[config.mk]
export PLATFORM = ihp-sg13g2
export DESIGN_NAME = rom4_mult_lut
export DESIGN_NICKNAME = d
export VERILOG_FILES = /design/src/rtl/rom4_mult_lut.sv
export SDC_FILE = /design/constraint.sdc
export NUM_CORES = 1
export LEC_CHECK = 0
export ABC_AREA = 1
export BUFFER_PORTS_ARGS = -buffer_cell sg13g2_buf_2
export CAP_MARGIN = 40
export CORE_UTILIZATION = 35
export CTS_CLUSTER_DIAMETER = 120
export CTS_CLUSTER_SIZE = 5
export DETAILED_ROUTE_END_ITERATION = 8
export PLACE_DENSITY_LB_ADDON = 0.08
export SLEW_MARGIN = 25
export SYNTH_ARGS = -nofsm -noshare
export SYNTH_HDL_FRONTEND = slang
export SYNTH_SLANG_ARGS = --single-unit
[constraint.sdc]
create_clock -name clk -period 0.9 [get_ports clk]
set_input_delay 0.045 -clock clk [delete_from_list [all_inputs] [get_ports clk]]
set_output_delay 0.045 -clock clk [all_outputs]
set_load 0.01 [all_outputs]
[src/rtl/rom4_mult_lut.sv]
// 4x4-bit unsigned multiplier as a 256-entry constant product table.
// dout is the same-cycle table read; dout_q is a registered copy with one clock of latency.
module rom4_mult_lut #(
   parameter int unsigned WIDTH = 4
) (
   input  logic               clk,
   input  logic               rst_n,
   input  logic [2*WIDTH-1:0] addr,
   output logic [2*WIDTH-1:0] dout,
   output logic [2*WIDTH-1:0] dout_q
);

   // Row a holds a*b for b = 0..15; the address is {a, b}.
   localparam logic [7:0] ProdRom [256] = '{
      8'd0,   8'd0,   8'd0,   8'd0,   8'd0,   8'd0,   8'd0,   8'd0,
      8'd0,   8'd0,   8'd0,   8'd0,   8'd0,   8'd0,   8'd0,   8'd0,
      8'd0,   8'd1,   8'd2,   8'd3,   8'd4,   8'd5,   8'd6,   8'd7,
      8'd8,   8'd9,   8'd10,  8'd11,  8'd12,  8'd13,  8'd14,  8'd15,
      8'd0,   8'd2,   8'd4,   8'd6,   8'd8,   8'd10,  8'd12,  8'd14,
      8'd16,  8'd18,  8'd20,  8'd22,  8'd24,  8'd26,  8'd28,  8'd30,
      8'd0,   8'd3,   8'd6,   8'd9,   8'd12,  8'd15,  8'd18,  8'd21,
      8'd24,  8'd27,  8'd30,  8'd33,  8'd36,  8'd39,  8'd42,  8'd45,
      8'd0,   8'd4,   8'd8,   8'd12,  8'd16,  8'd20,  8'd24,  8'd28,
      8'd32,  8'd36,  8'd40,  8'd44,  8'd48,  8'd52,  8'd56,  8'd60,
      8'd0,   8'd5,   8'd10,  8'd15,  8'd20,  8'd25,  8'd30,  8'd35,
      8'd40,  8'd45,  8'd50,  8'd55,  8'd60,  8'd65,  8'd70,  8'd75,
      8'd0,   8'd6,   8'd12,  8'd18,  8'd24,  8'd30,  8'd36,  8'd42,
      8'd48,  8'd54,  8'd60,  8'd66,  8'd72,  8'd78,  8'd84,  8'd90,
      8'd0,   8'd7,   8'd14,  8'd21,  8'd28,  8'd35,  8'd42,  8'd49,
      8'd56,  8'd63,  8'd70,  8'd77,  8'd84,  8'd91,  8'd98,  8'd105,
      8'd0,   8'd8,   8'd16,  8'd24,  8'd32,  8'd40,  8'd48,  8'd56,
      8'd64,  8'd72,  8'd80,  8'd88,  8'd96,  8'd104, 8'd112, 8'd120,
      8'd0,   8'd9,   8'd18,  8'd27,  8'd36,  8'd45,  8'd54,  8'd63,
      8'd72,  8'd81,  8'd90,  8'd99,  8'd108, 8'd117, 8'd126, 8'd135,
      8'd0,   8'd10,  8'd20,  8'd30,  8'd40,  8'd50,  8'd60,  8'd70,
      8'd80,  8'd90,  8'd100, 8'd110, 8'd120, 8'd130, 8'd140, 8'd150,
      8'd0,   8'd11,  8'd22,  8'd33,  8'd44,  8'd55,  8'd66,  8'd77,
      8'd88,  8'd99,  8'd110, 8'd121, 8'd132, 8'd143, 8'd154, 8'd165,
      8'd0,   8'd12,  8'd24,  8'd36,  8'd48,  8'd60,  8'd72,  8'd84,
      8'd96,  8'd108, 8'd120, 8'd132, 8'd144, 8'd156, 8'd168, 8'd180,
      8'd0,   8'd13,  8'd26,  8'd39,  8'd52,  8'd65,  8'd78,  8'd91,
      8'd104, 8'd117, 8'd130, 8'd143, 8'd156, 8'd169, 8'd182, 8'd195,
      8'd0,   8'd14,  8'd28,  8'd42,  8'd56,  8'd70,  8'd84,  8'd98,
      8'd112, 8'd126, 8'd140, 8'd154, 8'd168, 8'd182, 8'd196, 8'd210,
      8'd0,   8'd15,  8'd30,  8'd45,  8'd60,  8'd75,  8'd90,  8'd105,
      8'd120, 8'd135, 8'd150, 8'd165, 8'd180, 8'd195, 8'd210, 8'd225
   };

   assign dout = ProdRom[addr];

   always_ff @(posedge clk or negedge rst_n) begin
      if (!rst_n) begin
         dout_q <= '0;
      end else begin
         dout_q <= dout;
      end
   end

endmodule

==> Word level (Yosys, flattened, before mapping) <==
Memories as Yosys holds them, arrays and structs flattened.
Cells that the tools add are included.
Widths: inputs -> output; s select.
{ "totals": {"elab_cells": 6, "rom_bits": 2048, "inputBits": 10, "n_memories": 1, "out_inout_bits": 16, "ff_bits": 8} }
{ "classes": {"muxes": 2, "bitwise": 1, "n_lt_le_gt_ge": 1} }
{ "memory_table": {"columns": ["name", "words", "word_bits", "rd", "rd_ports_with_merged_regs", "wr", "line_no", "source"], "rows": [
  ["(name not given)", 256, 8, 1, 0, 0, "49", "assign dout = ProdRom[addr];"]
]} }
{ "ops": {"columns": ["cell", "n"], "rows": [
  ["$mux 8", 2],
  ["$ge 9x9->1 const B", 1],
  ["$not 8->9", 1]
]} }

==> Longest topological paths before layout <==
Gate-level depths: netlist (run 1).
{ "logic_depth": {"depth_word": 4, "depth_mapped": 12, "mapped_depth_nobuf": 12} }

==> Worst setup path after synthesis (run 1) <==
OpenSTA, ideal clock, no wires.
{ "synth_timing": {"path_type": "input to register", "start": "input addr[1]", "end": "register dout_q[6]", "arrival_ps": 625, "path_buffers": 1, "required_time_ps": 742, "setup_ps": 158, "path_stages": 10, "path_slack_ps": 117, "cell_sequence": "buf_16 nor2_2 nand2_2 nand2_1 nand2_2 nand2_1 nand2_1 o21ai_1 nand2_1 o21ai_1"} }
{ "synth_between": {"elab_chain_len": 4} }
{ "synth_lines": {"columns": ["item", "line_no", "source"], "rows": [
  ["from (decl)", "8", "input logic [2*WIDTH-1:0] addr,"],
  ["$not 8->9 (not written as such)", "49", null],
  ["$mem_v2 256x8", null, null],
  ["$mux 8 (not written as such) (2 in a row)", "49", null],
  ["named net dout[6]", "9", "output logic [2*WIDTH-1:0] dout,"],
  ["to (signal assigned)", "55", "dout_q <= dout;"],
  ["to (decl)", "10", "output logic [2*WIDTH-1:0] dout_q"]
]} }
The timed path passes the listed nets, and every way through them passes these cells. The select of a mux whose other input is x is not followed.

==> Final worst setup path (run 1) <==
{ "layout_timing": {"start": "input addr[1]", "end": "output dout[5]"} }
{ "layout_between": {"elab_chain_len": 4} }
{ "layout_lines": {"columns": ["item", "line_no"], "rows": [
  ["$not 8->9 (not written as such)", "49"],
  ["$mem_v2 256x8", null],
  ["$mux 8 (not written as such) (2 in a row)", "49"],
  ["to (decl)", "9"]
]} }
Every way passes these cells. The select of a mux whose other input is x is not followed.

==> run metrics, run 1 <==
crit-path max cell delay ~110 ps; Detailed Route WL between 7000 and 8000 um; Reg with most FFs dout_q; Reg power frac 0.396; Detailed Route Iter0 Violations ~110; Max stage delay cell, worst path buf_1; fin crit share 1.07; Avg Vias per Cell roughly 5.5; Worst-path clk slew 30 ps; Critical Path Stages 10; Critical Path AT between 900 and 1000 ps; Synth Instances 228; pin count of the biggest net entering global routing 9; GRT Metal2 Usage 0.177; DIE AREA roughly 14000 um2; Sink Count 8; status complete, but fails checks; GRT busiest layer Metal2; Largest register FFs 8; GRT Util Overall 0.0690; HP Class input port to async pin; number of global-route vias before repair 1854; Gate power share 0.457; Initial Utilization 0.373; RSZ-0062 raised after global routing yes; GPL Wtd Cong between 0.4 and 0.5; Synth-to-Final Area Change 39.8%; Finished Cell Area between 3000 and 4000 um2; Setup WS pre-CTS -172 ps; pins over their fanout limit 0; Top Registers dout_q x8; #FFs+latches synth 8; die height 119 um; Net Sw Frac 0.312; clk buf depth 2; sw power ~0.41 mW; Fin. Hold Viols 0; I/O pin count 26; Mapped Area roughly 2500 um2; DR DRC count 0; PnR worst setup slack -60.8 ps; family with the most delay on the worst path simple AND/OR/NAND/NOR gates; YS warnings 1; CTS tree done; Worst Path Class, Setup input port to output port; Syn Area/Cell 10.9 um2; antenna-violating nets left 0; CTS hold repair buffers 0; GR Util Metal4 0.000666; Pre-Repair DR Iteration Count 4; CP Buf/Inv Count 3; Root Driver buf_4; fin crit period ~960 ps; first-pass GRT wire length ~11000 um; Max Cap Viol 0; Power Density between 300 and 400 nW/um2; tap cells 0; GRT Metal3 Usage 0.106; Critical Path Fanout Max 8; total grt overflow 0; detailed placement HPWL 5780 um; NumNets Final approximately 350; H-tree depth 1; antenna violations before repair 0; crit end category output port; # rows 21; total power about 1.3 mW; Final Max Slew Viols 0; DP Area between 3000 and 4000 um2; Slew headroom 0.934; crit start category input port; diode count 0; Setup violations, final 4; Buffers on Ports 25; vias about 1800; Tightest Pin Transition between 150 and 200 ps; Syn Nets approximately 240; share of post-route cells with drive strength above 1 0.338; Core Area between 6000 and 7000 um2; routed length per instance 21.1 um; post-synthesis sequential area ratio 0.158; Clock power frac 0.146; CP Data Required Time between 800 and 900 ps; Max VDD drop 0.00559 V; worst hold margin 137 ps; Die Width around 120 um; Internal about 0.91 mW; failing checks setup timing; worst-path cell chain buf_16, nor2_2, nor2_2, buf_1, o21ai_1, nand3_1, nand2_1, nand3_1, a21oi_2, buf_2; LEAKAGE between 200 and 250 nW; Netlist cell types 26; CTS Buf Count 3; fmax 1040 MHz
[cells in the final DEF (no fill, tap or decap), types with 3 or more instances in the layout]
| master | Yosys | layout |
|---|---|---|
| a21oi_1 | 24 | 21 |
| nand2b_1 | 3 | 3 |
| buf_1 | 0 | 70 |
| nor2_2 | 11 | 13 |
| nor2_1 | 19 | 17 |
| buf_2 | 2 | 38 |
| a21oi_2 | 3 | 6 |
| nand2_2 | 21 | 31 |
| dfrbpq_1 | 8 | 8 |
| xnor2_1 | 3 | 3 |
| nand3_1 | 17 | 17 |
| buf_8 | 5 | 5 |
| nand4_1 | 3 | 3 |
| buf_16 | 2 | 3 |
| inv_2 | 3 | 8 |
| o21ai_1 | 17 | 17 |
| nand2_1 | 58 | 48 |
| inv_1 | 13 | 8 |
| a22oi_1 | 3 | 3 |
| buf_4 | 2 | 4 |
[cell families after synthesis]
kind of cell	share of synthesized area
buffers and inverters	0.161
and+or+nand+nor	0.478
AOI/OAI and AO/OA	0.180
DFF	0.158
xor gates and xnor gates	0.0234
[routing by layer]
metal	part of all wire	routed length, um
Metal2	0.52	3740
Metal3	0.44	3120
Metal4	0.037	263
Metal5	0	0
[cell usage after synthesis, drive strengths merged]
master  count  area (um2)
xnor2       3        43.5
nor2b       1        9.07
nand2      79         650
nand2b      4        41.7
nor3        2        18.1
dfrbpq      8         392
inv        20         143
o21ai      17         154
nand3b      2        25.4
nand3      17         154
xor2        1        14.5
nand4       3        32.7
a21oi      27         261
a22oi       3        32.5
buf        11         256
nor2       30         258
[metrics by stage]
stage           util  setup TNS [ps]  instances
3_5_place_dp   0.456           -1160        316
2_1_floorplan      -               0        228
6_report       0.521            -171        337
3_3_place_gp   0.456           -1130        316
4_1_cts        0.512            -156        335
5_1_grt        0.521            -604        337
[what timing repair did]
| action | in CTS | in global routing |
|---|---|---|
| gates resized for setup | 28 | 14 |
| pin swaps | 29 | 15 |
| setup endpoints to repair | 6 | 8 |
| setup buffers | 16 | 4 |
[power groups by stage]
stage                     clock network (mW)  logic (mW)  registers [mW]
after global placement                     0       0.524           0.531
after global routing                   0.216       0.671           0.529
after floorplan                            0       0.314           0.541
final                                  0.194       0.608           0.527
after CTS                              0.197       0.590           0.527
after detailed placement                   0       0.522           0.532
[worst paths after layout]
kind	from	end	slack (ps)
min	rst_n	dout_q[6]$_DFF_PN0_	140
max	addr[1]	dout[5]	-60
min in group clk	addr[4]	dout_q[0]$_DFF_PN0_	160
max in group asynchronous	rst_n	dout_q[1]$_DFF_PN0_	740
[area by class of cell]
class / count / area [um2]
inverters: 20 / 160
flip-flops and latches: 8 / 392
fillers: 454 / 3190
repair buffers: 117 / 1120
clock buffers: 3 / 43.5
multi-input cells: 189 / 1760
Note: power is estimated with default switching activity, not from simulation.
==> run 2: changes to the inputs <==
--- a/config.mk
+++ b/config.mk
@@ -5,14 +5,14 @@
 export SDC_FILE = /design/constraint.sdc
 export NUM_CORES = 1
 export LEC_CHECK = 0
-export ABC_AREA = 1
 export BUFFER_PORTS_ARGS = -buffer_cell sg13g2_buf_2
 export CAP_MARGIN = 40
+export CORE_MARGIN = 22
 export CORE_UTILIZATION = 35
 export CTS_CLUSTER_DIAMETER = 120
 export CTS_CLUSTER_SIZE = 5
 export DETAILED_ROUTE_END_ITERATION = 8
-export PLACE_DENSITY_LB_ADDON = 0.08
+export PLACE_DENSITY = 0.54
 export SLEW_MARGIN = 25
 export SYNTH_ARGS = -nofsm -noshare
 export SYNTH_HDL_FRONTEND = slang
==> run 2 against run 1 <==
First-iteration DRC count decreased by 20%. Flip-flop and latch count unchanged. Via count increased by 6.3%. Utilization increased by 0.82 points. Global-route usage decreased by 0.87 points. The flow still finishes with violations (setup timing). Synthesized cell count decreased by 3.9%. Non-clock buffer count increased by 12. Combinational power increased by 4.9%. Worst hold slack got worse by 8.1 ps. Final area increased by 7.6%.
==> run metrics, run 2 <==
commonest non-fill, non-tap cell in the layout buf_1; area of the multi-input gates 1780 um2 (+1.1%); diode count 0 (unchanged); RSZ-0062 raised after global routing yes; Critical Path AT 960 ps (+40 ps); CTS tree done; Reg with most FFs dout_q; detailed placement HPWL 5840 um (+1.0%); GRT busiest layer Metal2; Power Density 362 nW/um2 (-5.5%); Slew headroom 0.930 (-0.00409); antenna violations before repair 0 (unchanged); total grt overflow 0 (unchanged); Synth top area share 0.155 (-0.0145); Worst Path Class, Setup input port to output port; count leader, synth o21ai_1; post-synthesis compound-gate area fraction 0.315 (+0.134); Syn Nets 229 (-3.8%); Pre-Repair DR Iteration Count 4 (unchanged); GPL Wtd Cong 0.486 (+4.1%); #FFs+latches synth 8 (unchanged); crit end category output port; Largest register FFs 8 (unchanged); Root Driver buf_4; status complete, but fails checks; synth top area cells dfrbpq_1 15%, o21ai_1 14%, nand2_1 8.3%; pins over their fanout limit 0 (unchanged); register area 392 um2 (unchanged); CTS hold repair buffers 0 (unchanged); most frequent cells in the layout 65 x buf_1, 38 x o21ai_1, 37 x buf_2; Final Max Slew Viols 0 (unchanged); Max VDD drop 0.00251 V (-55%); I/O pin count 26 (unchanged); fin crit period 1000 ps (+39.6 ps); worst-path cell chain buf_16, buf_1, and2_2, buf_1, a221oi_1, a21oi_2, o21ai_1, nand2_1, buf_2; CTS Buf Count 3 (unchanged); Detailed Route Iter0 Violations 90 (-20%); GRT Metal3 Usage 0.0970 (-0.00946); Netlist cell types 30 (+15%); number of global-route vias before repair 1911 (+3.1%); GRT Util Overall 0.0603 (-0.00874); Buffers on Ports 25 (unchanged); post-synth top area cell dfrbpq_1; GRT Metal2 Usage 0.151 (-0.0266); crit-path max cell delay 180 ps (+70 ps); die height 129 um (+8.2%); Initial Utilization 0.358 (-0.0145); Worst-path clk slew 30 ps (about the same); Top Registers dout_q x8; mux cell area share after synthesis 0.0215 (+0.0215); vias 1963 (+6.3%); fin crit share 1.11 (+0.0440); Critical Path Fanout Max 6 (-2); # rows 22 (+4.8%); Die Width 129 um (+8.2%); total power 1.35 mW (+1.7%); fillcell total 440 (-3.1%); Setup violations, final 4 (unchanged); Fin. Hold Viols 0 (unchanged); tap cells 0 (unchanged); HP Class input port to async pin; Tightest Pin Transition 176 ps (+10.3 ps); family with the most delay on the worst path compound AO/OA/AOI/OAI gates; PnR worst setup slack -100 ps (-39.6 ps); DP Area 3260 um2 (+7.3%); DR DRC count 0 (unchanged); Mapped Area 2530 um2 (+1.8%); routed length per instance 22.5 um (+6.2%); largest family of logic cells by synthesized area compound AO/OA/AOI/OAI gates; H-tree depth 1 (unchanged); GR Util Metal4 0 (-0.000666); pin count of the biggest net entering global routing 9 (unchanged); CP Data Required Time 850 ps (about the same); Max stage delay cell, worst path a221oi_1; YS warnings 1 (unchanged); Most used DFF post-synth dfrbpq_1; antenna-violating nets left 0 (unchanged); post-synthesis xor/xnor area fraction 0.0229 (-0.000416); post-synthesis sequential area ratio 0.155 (-0.00281); Finished Cell Area 3740 um2 (+7.6%); LEAKAGE 234 nW (+9.0%); Syn Area/Cell 11.6 um2 (+6.0%); Simple-Gate Fraction of Synth Area 0.310 (-0.168); Avg Vias per Cell 5.97 (+8.9%); CP Buf/Inv Count 4 (+1); fmax 1000 MHz (-4.0%); Max Cap Viol 0 (unchanged); Sink Count 8 (unchanged); Detailed Route WL 7390 um (+3.7%); Synth-to-Final Area Change 47.7%; NumNets Final 341 (-2.3%); Synth top cells by count 38 x o21ai_1, 29 x nand2_1, 22 x nor2_1; Synth Instances 219 (-3.9%); DIE AREA 16700 um2 (+17%); share of post-route cells with drive strength above 1 0.283 (-0.0556); Core Area 7070 um2 (+6.0%); CP dominant cell by count buf_1; clk buf depth 2 (unchanged); first-pass GRT wire length 11600 um (+3.4%); crit start category input port; failing checks setup timing
==> run 2: cell types whose count changed in the layout (fill, tap and decap cells not counted), moves of 6 or more <==
cell      change
nand2_2      -26
o21ai_1      +21
a21oi_1       -6
nand2_1      -23
a22oi_1       +8
nor2_2        -6
buf_8        +13
nand3_1       -8
a221oi_1      +9
==> run 2: layout make-up <==
class / instances / share of cell area
timing repair buffer: 129 / 0.389
sequential: 8 / 0.105
clock buffer: 3 / 0.0116
multi-input combinational: 180 / 0.475
inverter: 9 / 0.0189
==> run 2: cell families (layout without fill, tap and decap cells) <==
group,Yosys count,after routing
flip-flops,8,8
XOR/XNOR,4,4
AO/OA/AOI/OAI,79,79
multiplexers,3,3
AND/OR/NAND/NOR,94,94
buffers and inverters,31,141
==> run 2: final timing paths <==
path	from	slack, ps	to	cells past startpoint
max	addr[2]	-100	dout[3]	9
min	rst_n	130	dout_q[5]$_DFF_PN0_	1
max in group asynchronous	rst_n	750	dout_q[0]$_DFF_PN0_	1
min in group clk	addr[4]	180	dout_q[0]$_DFF_PN0_	4
==> run 2: per-layer routing <==
metal / wire [um] / share of wire / vias to the layer above
Metal1: - / - / 1012
Metal2: 3620 / 0.49 / 872
Metal3: 3360 / 0.45 / 79
Metal4: 403 / 0.055 / 0
Metal5: 0 / 0 / -
==> run 2: per-stage QoR <==
stage | util | setup TNS [ps] | setup WS (ps) | hold slack [ps] | instances
floorplan | - | 0 | 2.53 | 142 | 219
global route | 0.529 | -644 | -166 | 129 | 329
CTS | 0.499 | -372 | -118 | 129 | 325
detailed placement | 0.462 | -1470 | -207 | 276 | 319
finish | 0.529 | -306 | -100 | 129 | 329
global placement | 0.462 | -1340 | -179 | 275 | 319
==> run 2: power breakdown <==
part	internal (mW)	switching, mW
sequential	0.519	0.00470
clock	0.121	0.0689
combinational	0.317	0.322
total	0.957	0.395
==> run 2: what timing repair did <==
item / in CTS / in global routing
setup buffers: 3 / 4
gates cloned: 0 / 0
setup endpoints to repair: 7 / 7
pin swaps: 17 / 21
gates resized for setup: 29 / 31
==> run 3: changes to the inputs <==
--- a/config.mk
+++ b/config.mk
@@ -12,7 +12,8 @@
 export CTS_CLUSTER_DIAMETER = 120
 export CTS_CLUSTER_SIZE = 5
 export DETAILED_ROUTE_END_ITERATION = 8
-export PLACE_DENSITY = 0.54
+export MAX_ROUTING_LAYER = Metal4
+export PLACE_DENSITY_LB_ADDON = 0.2
 export SLEW_MARGIN = 25
 export SYNTH_ARGS = -nofsm -noshare
 export SYNTH_HDL_FRONTEND = slang
==> constraint.sdc (replaced) <==
create_clock -name clk -period 1 [get_ports clk]
set_input_delay 0.05 -clock clk [delete_from_list [all_inputs] [get_ports clk]]
set_output_delay 0.05 -clock clk [all_outputs]
set_load 0.01 [all_outputs]
==> run 3 against run 2 <==
The flow still finishes with violations (setup timing). Largest cell class unchanged. Combinational power is 17% lower. Final cell count decreased by 5.5%. Final area fell by 7.2%. Via count shrank 2.5%. Global-route usage up 1.8 points.
==> run metrics, run 3 (same netlist as run 2, synthesis figures left out) <==
tap cells 0 (unchanged); share of post-route cells with drive strength above 1 0.225 (-0.0576); most frequent cells in the layout 61 x buf_1, 38 x o21ai_1, 28 x buf_2; CTS tree done; Setup violations, final 1 (-3); fmax 980 MHz; Critical Path AT 970 ps (about the same); # rows 22 (unchanged); Metal4 routed WL 254 um (-37%); diode count 0 (unchanged); CP Data Required Time 950 ps (+100 ps); PnR worst setup slack -20.0 ps (+80.4 ps); crit-path max cell delay 140 ps (-40 ps); Root Driver buf_4; Power Density 338 nW/um2 (-6.4%); failing checks setup timing; Max VDD drop 0.00318 V (+26%); total grt overflow 0 (unchanged); I/O pin count 26 (unchanged); DP Area 3110 um2 (-4.8%); Synth-to-Final Area Change 37.1%; Pre-Repair DR Iteration Count 4 (unchanged); Largest register FFs 8 (unchanged); DR DRC count 0 (unchanged); Max stage delay cell, worst path o21ai_1; Sink Count 8 (unchanged); GPL Wtd Cong 0.580 (+19%); H-tree depth 1 (unchanged); Tightest Pin Transition 203 ps (+26.8 ps); Metal3 wire len 3350 um (-0.33%); commonest non-fill, non-tap cell in the layout buf_1; fin crit period between 1000 and 1500 ps; Detailed Route WL 7030 um (-4.8%); Top Registers dout_q x8; worst hold margin 138 ps (+8.38 ps); clk buf depth 2 (unchanged); first-pass GRT wire length 10900 um (-6.4%); Worst Path Class, Setup input port to output port; status complete, but fails checks; TNS Setup -20.0 ps (+286 ps); fin crit share 1.02; worst-path cell chain buf_16, buf_16, o21ai_1, a21oi_1, o21ai_1, a21o_1, nand3_1, o21ai_1, buf_2; Worst-path clk slew 30 ps (about the same); Die Width 129 um (unchanged); non-filler cells, final 311 (-5.5%); pins over their fanout limit 0 (unchanged); total power 1.17 mW (-13%); Util after Layout 0.491 (-0.0383); LEAKAGE 246 nW (+5.2%); DRT Metal2 WL 3430 um (-5.4%); routed length per instance 22.6 um (+0.68%); Initial Utilization 0.358 (unchanged); GRT Util Overall 0.0785 (+0.0182); pin count of the biggest net entering global routing 9 (unchanged); Final Max Slew Viols 0 (unchanged); Slew headroom 0.919 (-0.0107); CTS Buf Count 3 (unchanged); Finished Cell Area 3470 um2 (-7.2%); die height 129 um (unchanged); Buffers on Ports 25 (unchanged); HP Class input port to async pin; CP Buf/Inv Count 3 (-1); Critical Path Fanout Max 7 (+1); CTS hold repair buffers 0 (unchanged); crit start category input port; Setup WS pre-CTS -57.8 ps (+149 ps); Max Cap Viol 0 (unchanged); CP dominant cell by count o21ai_1; DIE AREA 16700 um2 (unchanged); Reg with most FFs dout_q; # placed instances 299 (-6.3%); number of global-route vias before repair 1880 (-1.6%); NumNets Final 323 (-5.3%); antenna violations before repair 0 (unchanged); family with the most delay on the worst path compound AO/OA/AOI/OAI gates; Detailed Route Iter0 Violations 127 (+41%); Avg Vias per Cell 6.15 (+3.1%); antenna-violating nets left 0 (unchanged); vias 1913 (-2.5%); RSZ-0062 raised after global routing yes; Critical Path Stages 9 (unchanged); fillcell total 455 (+3.4%); Fin. Hold Viols 0 (unchanged); Core Area 7070 um2 (unchanged); detailed placement HPWL 5610 um (-4.0%); crit end category output port
## run 3: cell types whose count changed in the layout (fill, tap and decap cells not counted), sizes merged
cell  previous run  this run
buf            132       114
## run 3: worst max-delay path by stage
stage | startpoint | end | slack (ps)
floorplan | addr[4] | dout_q[5]$_DFF_PN0_ | 60
global placement | addr[5] | dout[5] | -50
detailed placement | addr[4] | dout[4] | -60
CTS | addr[4] | dout[4] | -20
global route | addr[5] | dout[4] | -140
finish | addr[5] | dout[4] | -20
## run 3: final cells by class
cell class,instances,area (um2),share of cell area
Multi-Input combinational cell,180,1750,0.504
Timing Repair Buffer,111,1230,0.354
Sequential cell,8,392,0.113
Inverter,9,59.9,0.0173
Clock buffer,3,43.5,0.0126
## run 3: repair_timing
action | 4_1_cts | 5_1_grt
resized for setup | 19 | 17
setup buffers | 4 | 7
hold endpoints to repair | 0 | 0
cloned | 0 | 0
pin swaps | 9 | 15
endpoints found under the setup margin | 4 | 6
## run 3: where the power goes
group / switching (mW) / internal [mW]
registers: 0.00379 / 0.467
logic: 0.276 / 0.253
clock network: 0.0646 / 0.109
total: 0.345 / 0.829
## run 3: layer usage
layer / global-route usage / part of all wire
Metal5: - / 0
Metal2: 0.137 / 0.49
Metal3: 0.0933 / 0.48
Metal4: 0.000874 / 0.036
